### src/rtl/srv_icb_arb2.sv
// Two-master to one-slave ICB arbiter.
// Command arbitration is round-robin and adds no latency. A FIFO of grant IDs
// sends each slave response back to the master that issued the command.
module srv_icb_arb2 #(
  parameter int G_W_ADDR = 32,
  parameter int G_W_DATA = 32,
  parameter int G_OUTS   = 2
) (
  input  logic                  clk,
  input  logic                  reset,
  // master 0
  input  logic                  m0_cmd_valid,
  output logic                  m0_cmd_ready,
  input  logic [G_W_ADDR-1:0]   m0_cmd_addr,
  input  logic                  m0_cmd_read,
  input  logic [G_W_DATA-1:0]   m0_cmd_wdata,
  input  logic [G_W_DATA/8-1:0] m0_cmd_wmask,
  output logic                  m0_resp_valid,
  input  logic                  m0_resp_ready,
  output logic [G_W_DATA-1:0]   m0_resp_rdata,
  output logic                  m0_resp_err,
  // master 1
  input  logic                  m1_cmd_valid,
  output logic                  m1_cmd_ready,
  input  logic [G_W_ADDR-1:0]   m1_cmd_addr,
  input  logic                  m1_cmd_read,
  input  logic [G_W_DATA-1:0]   m1_cmd_wdata,
  input  logic [G_W_DATA/8-1:0] m1_cmd_wmask,
  output logic                  m1_resp_valid,
  input  logic                  m1_resp_ready,
  output logic [G_W_DATA-1:0]   m1_resp_rdata,
  output logic                  m1_resp_err,
  // shared slave
  output logic                  s_cmd_valid,
  input  logic                  s_cmd_ready,
  output logic [G_W_ADDR-1:0]   s_cmd_addr,
  output logic                  s_cmd_read,
  output logic [G_W_DATA-1:0]   s_cmd_wdata,
  output logic [G_W_DATA/8-1:0] s_cmd_wmask,
  input  logic                  s_resp_valid,
  output logic                  s_resp_ready,
  input  logic [G_W_DATA-1:0]   s_resp_rdata,
  input  logic                  s_resp_err
);

  localparam int W_CNT = $clog2(G_OUTS + 1);
  localparam int W_PTR = (G_OUTS > 1) ? $clog2(G_OUTS) : 1;
  localparam int DEPTH = 1 << W_PTR;

  logic             prio_q, prio_d;
  logic             lock_q, lock_d;
  logic             lock_id_q, lock_id_d;
  logic [W_CNT-1:0] cnt_q, cnt_d;
  logic [W_PTR-1:0] rd_ptr_q, rd_ptr_d;
  logic [W_PTR-1:0] wr_ptr_q, wr_ptr_d;
  logic [DEPTH-1:0] id_mem_q, id_mem_d;

  logic grant, full, empty, head, cmd_hs, resp_hs;

  function automatic logic [W_PTR-1:0] ptr_inc(input logic [W_PTR-1:0] p);
    return (p == W_PTR'(G_OUTS - 1)) ? '0 : p + 1'b1;
  endfunction

  assign full  = (cnt_q == W_CNT'(G_OUTS));
  assign empty = (cnt_q == '0);
  assign head  = id_mem_q[rd_ptr_q];

  // Grant selection: a held lock wins, then a lone requester, then round-robin priority.
  always_comb begin
    if (lock_q)                            grant = lock_id_q;
    else if (m0_cmd_valid && !m1_cmd_valid) grant = 1'b0;
    else if (m1_cmd_valid && !m0_cmd_valid) grant = 1'b1;
    else                                   grant = prio_q;
  end

  // Command path: mux the granted master onto the slave; a full FIFO blocks everything.
  always_comb begin
    s_cmd_valid  = (grant ? m1_cmd_valid : m0_cmd_valid) & ~full;
    s_cmd_addr   = grant ? m1_cmd_addr  : m0_cmd_addr;
    s_cmd_read   = grant ? m1_cmd_read  : m0_cmd_read;
    s_cmd_wdata  = grant ? m1_cmd_wdata : m0_cmd_wdata;
    s_cmd_wmask  = grant ? m1_cmd_wmask : m0_cmd_wmask;
    m0_cmd_ready = ~grant & s_cmd_ready & ~full;
    m1_cmd_ready =  grant & s_cmd_ready & ~full;
    cmd_hs       = s_cmd_valid & s_cmd_ready;
  end

  // Response path: route to the master at the FIFO head; responses into an empty FIFO are dropped.
  always_comb begin
    m0_resp_valid = s_resp_valid & ~empty & ~head;
    m1_resp_valid = s_resp_valid & ~empty &  head;
    s_resp_ready  = (head ? m1_resp_ready : m0_resp_ready) & ~empty;
    m0_resp_rdata = s_resp_rdata;
    m1_resp_rdata = s_resp_rdata;
    m0_resp_err   = s_resp_err;
    m1_resp_err   = s_resp_err;
    resp_hs       = s_resp_valid & s_resp_ready;
  end

  // Next state for priority, lock and the grant-ID FIFO.
  always_comb begin
    // NOTE: every variable gets a default first so no path leaves one unassigned (no latch).
    prio_d    = prio_q;
    lock_d    = lock_q;
    lock_id_d = lock_id_q;
    cnt_d     = cnt_q;
    rd_ptr_d  = rd_ptr_q;
    wr_ptr_d  = wr_ptr_q;
    id_mem_d  = id_mem_q;

    if (cmd_hs) begin
      prio_d             = ~grant;
      lock_d             = 1'b0;
      wr_ptr_d           = ptr_inc(wr_ptr_q);
      id_mem_d[wr_ptr_q] = grant;
    end else if (s_cmd_valid && !s_cmd_ready) begin
      // Hold the grant until the slave takes the command it is already seeing.
      lock_d    = 1'b1;
      lock_id_d = grant;
    end

    if (resp_hs) rd_ptr_d = ptr_inc(rd_ptr_q);

    case ({cmd_hs, resp_hs})
      2'b10:   cnt_d = cnt_q + 1'b1;
      2'b01:   cnt_d = cnt_q - 1'b1;
      default: cnt_d = cnt_q;
    endcase
  end

  // Control state registers.
  always_ff @(posedge clk or posedge reset) begin
    // NOTE: sequential state uses non-blocking assignments so all flops update together.
    if (reset) begin
      prio_q    <= 1'b0;
      lock_q    <= 1'b0;
      lock_id_q <= 1'b0;
      cnt_q     <= '0;
      rd_ptr_q  <= '0;
      wr_ptr_q  <= '0;
    end else begin
      prio_q    <= prio_d;
      lock_q    <= lock_d;
      lock_id_q <= lock_id_d;
      cnt_q     <= cnt_d;
      rd_ptr_q  <= rd_ptr_d;
      wr_ptr_q  <= wr_ptr_d;
    end
  end

  // Grant-ID storage.
  always_ff @(posedge clk) begin
    // NOTE: storage is not reset; cnt_q==0 marks every entry invalid.
    id_mem_q <= id_mem_d;
  end

endmodule

### config.mk
export PLATFORM = ihp-sg13g2
export DESIGN_NAME = srv_icb_arb2
export DESIGN_NICKNAME = d
export VERILOG_FILES = /design/src/rtl/srv_icb_arb2.sv
export SDC_FILE = /design/constraint.sdc
export NUM_CORES = 1
export LEC_CHECK = 0
export ABC_AREA = 1
export ABC_CLOCK_PERIOD_IN_PS = 2300
export BUFFER_PORTS_ARGS = -buffer_cell sg13g2_buf_2
export CAP_MARGIN = 20
export CORE_UTILIZATION = 33
export CTS_BUF_LIST = sg13g2_buf_4
export DETAILED_ROUTE_END_ITERATION = 8
export PLACE_DENSITY_LB_ADDON = 0.3
export SLEW_MARGIN = 30
export SYNTH_ARGS = -nofsm -noshare
export SYNTH_HDL_FRONTEND = slang
export SYNTH_SLANG_ARGS = --single-unit
### constraint.sdc
create_clock -name clk -period 2.3 [get_ports clk]
set_input_delay 0.115 -clock clk [delete_from_list [all_inputs] [get_ports clk]]
set_output_delay 0.115 -clock clk [all_outputs]
set_load 0.02 [all_outputs]
==> flow_metrics.env, run 1 <==
export IMPL_portBuffers=220
export IMPL_arrival_ns=1.63
export IMPL_end_kind="primary output"
export IMPL_grt_ovfl_total=0
export IMPL_vias=1920
export IMPL_hold_class="input port to flop"
export IMPL_crit_buf_inv=4
export IMPL_min_period_over_period_pct=75.9
export IMPL_via_per_inst=5.08
export IMPL_worstSkewPairLatency_ns=0.16
export IMPL_p_per_area_nw_per_um2=463
export IMPL_tightest_slew_ns=0.230
export IMPL_drc=0
export IMPL_synth_seq_cells=9
export IMPL_hold_viol_final=0
export IMPL_p_switching_mw=0.862
export IMPL_swShare_pct=42.6
export IMPL_grtUsageTotal_pct=9.63
export IMPL_post_place_ws_ns=0.681
export IMPL_synth_xor_area_share_pct=2.07
export IMPL_cell_internal_pwr_mw=1.16
export IMPL_drt_wl_total_mm=12.6
export IMPL_ys_types=22
export IMPL_die_h_um=127
export IMPL_finalClockSkew_ns=0.00153
export IMPL_finalSetupTns_ns=0
export IMPL_ctsResizeCount=0
export IMPL_maxSlewHeadroom_pct=90.8
export IMPL_clk_pin_slew_ns=0.04
export IMPL_fp_coreArea_um2=7970
export IMPL_cp_required_ns=2.18
export IMPL_post_synth_cell_area_avg_um2=13.0
export IMPL_synth_top_flop_cell="dfrbpq_1"
export IMPL_synth_top_cell_by_area="mux2_1"
export IMPL_cts_root_buf="buf_4"
export IMPL_synth_simple_area_share_pct=10.8
export IMPL_comb_power_share_pct=78.6
export IMPL_path_cells="a21oi_1, nand2_1, nand2_1, buf_2, buf_1, buf_1, mux2_1, buf_2"
export IMPL_dp_hpwl_mm=11.8
export IMPL_final_max_slew_violation_count=0
export IMPL_yosys_warnings=1
export IMPL_fp_dieW_um=127
export IMPL_status="finished, final reports clean"
export IMPL_drv_cap=0
export IMPL_drive_above_1_share_pct=61.6
export IMPL_detail_route_wl_per_cell_um=33.2
export IMPL_drtPass1Iterations=4
export IMPL_io_pins=320
export IMPL_drt_iter0_markers=78
export IMPL_path_max_fanout=8
export IMPL_worst_slack_ns=0.555
export IMPL_antenna_cells=0
export IMPL_syn_inst=215
export IMPL_numCtsBuffers=3
export IMPL_gp_congestion=0.542
export IMPL_grt_pass1_vias=1995
export IMPL_cts_path_max_buffers=2
export IMPL_start_util_pct=35.1
export IMPL_num_rows=23
export IMPL_clkPwrFrac_pct=4.1
export IMPL_place_inst=374
export IMPL_cts_htree_levels=1
export IMPL_netlist_top_cells_area="mux2_1, buf_1, dfrbpq_1"
export IMPL_taps=0
export IMPL_ant_nets=0
export IMPL_synth_compound_area_share_pct=2.59
export IMPL_seq_power_share_pct=17.3
export IMPL_synth_mux_area_share_pct=45.4
export IMPL_grt_setup_unrepaired="false"
export IMPL_num_nets_final=558
export IMPL_cp_slowest_cell="buf_1"
export IMPL_final_setup_viol_count=0
export IMPL_layout_cells_non_filler=378
export IMPL_start_kind="flop"
export IMPL_netlist_area_um2=2800
export IMPL_synth_most_common_cell="mux2_1"
export IMPL_die_area_um2=16200
export IMPL_netlist_top_cells_count="mux2_1, buf_1, nand2_1, dfrbpq_1, inv_1"
export IMPL_syn_to_final_growth_pct=56.3
export IMPL_yosysTopAreaCellShare_pct=45.4
export IMPL_synth_comb_area_leader="multiplexers"
export IMPL_cts_tree="built"
export IMPL_leakage_nw=262
export IMPL_worstSetupPathType="flop to primary output"
export IMPL_grt_max_degree=9
export IMPL_cts_hold_buf=0
export IMPL_power_mw=2.03
export IMPL_peakVddDrop_v=0.00577
export IMPL_cts_setup_buffers=0
export IMPL_crit_family="buffers and inverters"
export IMPL_period_needed_ns=1.75
export IMPL_grt_pass1_wl_mm=16.5
export IMPL_synth_seq_area_share_pct=15.7
export IMPL_cpPeakStageDelay_ns=0.25
export IMPL_fmax_ghz=0.573
export IMPL_antenna_found_initial=0
export IMPL_cts_sinks=9
export IMPL_drv_fanout=0
## sequential cells by signal, indices dropped and copies added (netlist names)
name	flops
cnt_q	2
id_mem_q	2
lock_id_q	1
lock_q	1
prio_q	1
rd_ptr_q	1
wr_ptr_q	1
## metrics by stage
stage                     utilization, %  instance area (um2)  hold slack (ns)
after floorplan                        -                 2810            0.268
after global placement              54.3                 4330            0.230
after detailed placement            54.3                 4330            0.230
after CTS                           54.9                 4380            0.204
after global routing                54.9                 4380            0.217
final                               54.9                 4380            0.205
## layout by cell type, fill, tap and decap left out
master    Yosys  layout
inv_4         1       1
buf_4         2       3
o21ai_1       5       5
tiehi         1       2
nand2_1      18      18
nor2b_2       1       1
mux2_1       70      70
dfrbpq_1      9       9
buf_1        66      12
nand2b_1      1       1
nand2b_2      1       1
nor2b_1       2       2
nand2_2       3       3
nand3_1       5       5
inv_2         3       3
xor2_1        2       2
buf_2         7     221
inv_1         8       9
xnor2_1       2       2
a21oi_1       3       3
and2_1        2       2
nor2_1        3       3
## power by group through the flow
stage | clock [mW] | combinational (mW) | sequential, mW
after floorplan | 0 | 1.13 | 0.345
after global placement | 0 | 1.58 | 0.350
after detailed placement | 0 | 1.59 | 0.353
after CTS | 0.0863 | 1.60 | 0.351
after global routing | 0.0959 | 1.69 | 0.356
final | 0.0836 | 1.59 | 0.350
## final timing paths
path                               from              to  slack, ns  cells past startpoint
setup / recovery                 lock_q  s_cmd_wmask[0]       0.55                      8
hold / removal             s_resp_valid        rd_ptr_q       0.20                      4
setup reg to reg                 prio_q        cnt_q[1]       0.93                     12
hold reg to reg                  prio_q          prio_q       0.29                      2
max in group asynchronous         reset       lock_id_q       1.97                      2
min in group asynchronous         reset        wr_ptr_q       0.31                      2
## cell families (layout without fill, tap and decap cells)
| family | count (synthesis) | after routing |
|---|---|---|
| buffers and inverters | 87 | 249 |
| AO/OA/AOI/OAI | 8 | 8 |
| flip-flops | 9 | 9 |
| other | 1 | 2 |
| AND/OR/NAND/NOR | 36 | 36 |
| XOR/XNOR | 4 | 4 |
| multiplexers | 70 | 70 |
## layer usage
layer   share of wire (%)  wire length (um)  vias up  GRT usage (%)
Metal1                  -                 -      974              -
Metal2                 48              6000      932           21.6
Metal3                 52              6530       14           17.3
Metal4               0.25                31        0          0.118
Metal5                  0                 0        -              0
## final cells by class
class | count | area, um2
clock inverters | 1 | 5.44
clock buffers | 3 | 43.5
multi-input cells | 118 | 1700
inverters | 12 | 76.2
repair buffers | 233 | 2090
tie cells | 2 | 14.5
fillers | 451 | 3590
flip-flops and latches | 9 | 441
## worst register-to-register path, stage delays in order (launching register included)
cell and delay [ns]:
dfrbpq_1 0.18, inv_1 0.03, nand2_1 0.05, nand2_1 0.07
nand2_1 0.21, nand2_1 0.11, nand3_1 0.16, buf_1 0.18
nand2_2 0.08, nand2_1 0.07, nand2_1 0.05, nand2_1 0.05
nand2_1 0.03
No activity file was read; power rests on OpenSTA's default activity.
==> run 2: changes to the inputs <==
ABC_CLOCK_PERIOD_IN_PS = 1620   (was 2300)
CORE_UTILIZATION = 30   (was 33)
clock period = 1.62 ns   (was 2.3 ns; I/O delays follow)
==> flow_metrics.env, run 2 (synthesized netlist as in run 1, its figures left out) <==
export IMPL_status="finished, final reports clean"
export IMPL_drv_fanout=0
export IMPL_crit_buf_inv=3
export IMPL_clk_pin_slew_ns=0.04
export IMPL_place_inst=374
export IMPL_finalClockSkew_ns=0.000258
export IMPL_io_pins=320
export IMPL_end_kind="primary output"
export IMPL_numCtsBuffers=3
export IMPL_die_h_um=132
export IMPL_fp_coreArea_um2=9070
export IMPL_path_max_fanout=8
export IMPL_final_common_cell="buf_2"
export IMPL_reg_largest_list="cnt_q (2), id_mem_q (2)"
export IMPL_cts_tree="built"
export IMPL_antenna_cells=0
export IMPL_die_area_um2=17300
export IMPL_grtUsageTotal_pct=9.20
export IMPL_num_nets_final=558
export IMPL_final_setup_viol_count=0
export IMPL_nFillCells=560
export IMPL_cp_required_ns=1.54
export IMPL_cpPeakStageDelay_ns=0.22
export IMPL_cts_hold_buf=0
export IMPL_hold_class="input port to primary output"
export IMPL_drv_cap=0
export IMPL_start_util_pct=30.9
export IMPL_p_per_area_nw_per_um2=657
export IMPL_fp_dieW_um=132
export IMPL_leakage_nw=327
export IMPL_taps=0
export IMPL_via_per_inst=4.90
export IMPL_mostFrequentLayoutCells="buf_2, mux2_1, nand2_1, buf_1"
export IMPL_vias=1851
export IMPL_portBuffers=220
export IMPL_maxSlewHeadroom_pct=89.5
export IMPL_final_area_um2=4380
export IMPL_syn_to_final_growth_pct=56.4
export IMPL_placed_area_um2=4330
export IMPL_cts_root_buf="buf_4"
export IMPL_drive_above_1_share_pct=61.9
export IMPL_timing_hold_ws_ns=0.162
export IMPL_drtPass1Iterations=4
export IMPL_min_period_over_period_pct=91.6
export IMPL_gp_congestion=0.685
export IMPL_start_kind="flop"
export IMPL_arrival_ns=1.40
export IMPL_peakVddDrop_v=0.00400
export IMPL_path_cells="a21oi_1, nand2_1, nand2_1, buf_1, buf_1, mux2_1, buf_2"
export IMPL_ant_nets=0
export IMPL_grt_pass1_vias=1943
export IMPL_grt_ovfl_total=0
export IMPL_grt_setup_unrepaired="false"
export IMPL_cts_sinks=9
export IMPL_worstSkewPairLatency_ns=0.16
export IMPL_finalSetupTns_ns=0
export IMPL_hold_viol_final=0
export IMPL_cts_path_max_buffers=2
export IMPL_cp_slowest_cell="buf_1"
export IMPL_fmax_ghz=0.674
export IMPL_tightest_slew_ns=0.262
export IMPL_dp_hpwl_mm=11.8
export IMPL_drt_iter0_markers=88
export IMPL_grt_max_degree=9
export IMPL_grt_pass1_wl_mm=16.9
export IMPL_layout_cells_non_filler=378
export IMPL_antenna_found_initial=0
export IMPL_num_rows=25
export IMPL_worstSetupPathType="flop to primary output"
export IMPL_period_needed_ns=1.48
export IMPL_final_max_slew_violation_count=0
export IMPL_crit_family="buffers and inverters"
export IMPL_cts_htree_levels=1
export IMPL_drc=0
export IMPL_detail_route_wl_per_cell_um=33.3
export IMPL_drt_wl_total_mm=12.6
-- run 2: worst paths after layout --
kind	startpoint	to	slack (ns)	cells past startpoint
worst max-delay path	lock_q	s_cmd_wdata[22]	0.14	7
worst min-delay path	s_resp_rdata[28]	m0_resp_rdata[28]	0.16	0
worst max register to register	prio_q	cnt_q[1]	0.38	11
worst min register to register	wr_ptr_q	wr_ptr_q	0.29	1
max in group asynchronous	reset	cnt_q[1]	1.31	2
min in group asynchronous	reset	rd_ptr_q	0.29	2
-- run 2: what timing repair did --
| action | in CTS | in global routing |
|---|---|---|
| setup endpoints to repair | 0 | 16 |
| setup buffers | 0 | 0 |
| resized for setup | 0 | 2 |
| endpoints found under the hold margin | 0 | 0 |
-- run 2: report_power, final --
group          total (mW)  internal (mW)  switching, mW
logic                2.26           1.13           1.13
clock network       0.121         0.0697         0.0507
registers           0.496          0.450         0.0462
-- run 2: stage by stage --
step                      power (mW)  util, %  worst slack (ns)
final                           2.88     48.3             0.137
after global routing            3.05     48.3           0.00430
after CTS                       2.89     48.2            0.0494
after detailed placement        2.76     47.7             0.238
after global placement          2.74     47.7             0.317
after floorplan                 2.10        -             0.622
-- run 2: final cells by class --
class	instances	area [um2]	share of cell area, %
clock buffers	3	43.5	0.995
clock inverters	1	5.44	0.124
inverters	12	76.2	1.74
multi-input cells	118	1700	38.9
flip-flops and latches	9	441	10.1
tie cells	2	14.5	0.332
repair buffers	233	2090	47.8
-- run 2: metal layers --
| metal | part of all wire (%) | global-route usage, % | up-vias | wire length (um) |
|---|---|---|---|---|
| Metal1 | - | - | 975 | - |
| Metal4 | 0.64 | 0.109 | 0 | 81 |
| Metal5 | 0 | 0 | - | 0 |
| Metal3 | 55 | 17.7 | 17 | 6860 |
| Metal2 | 45 | 19.1 | 859 | 5640 |
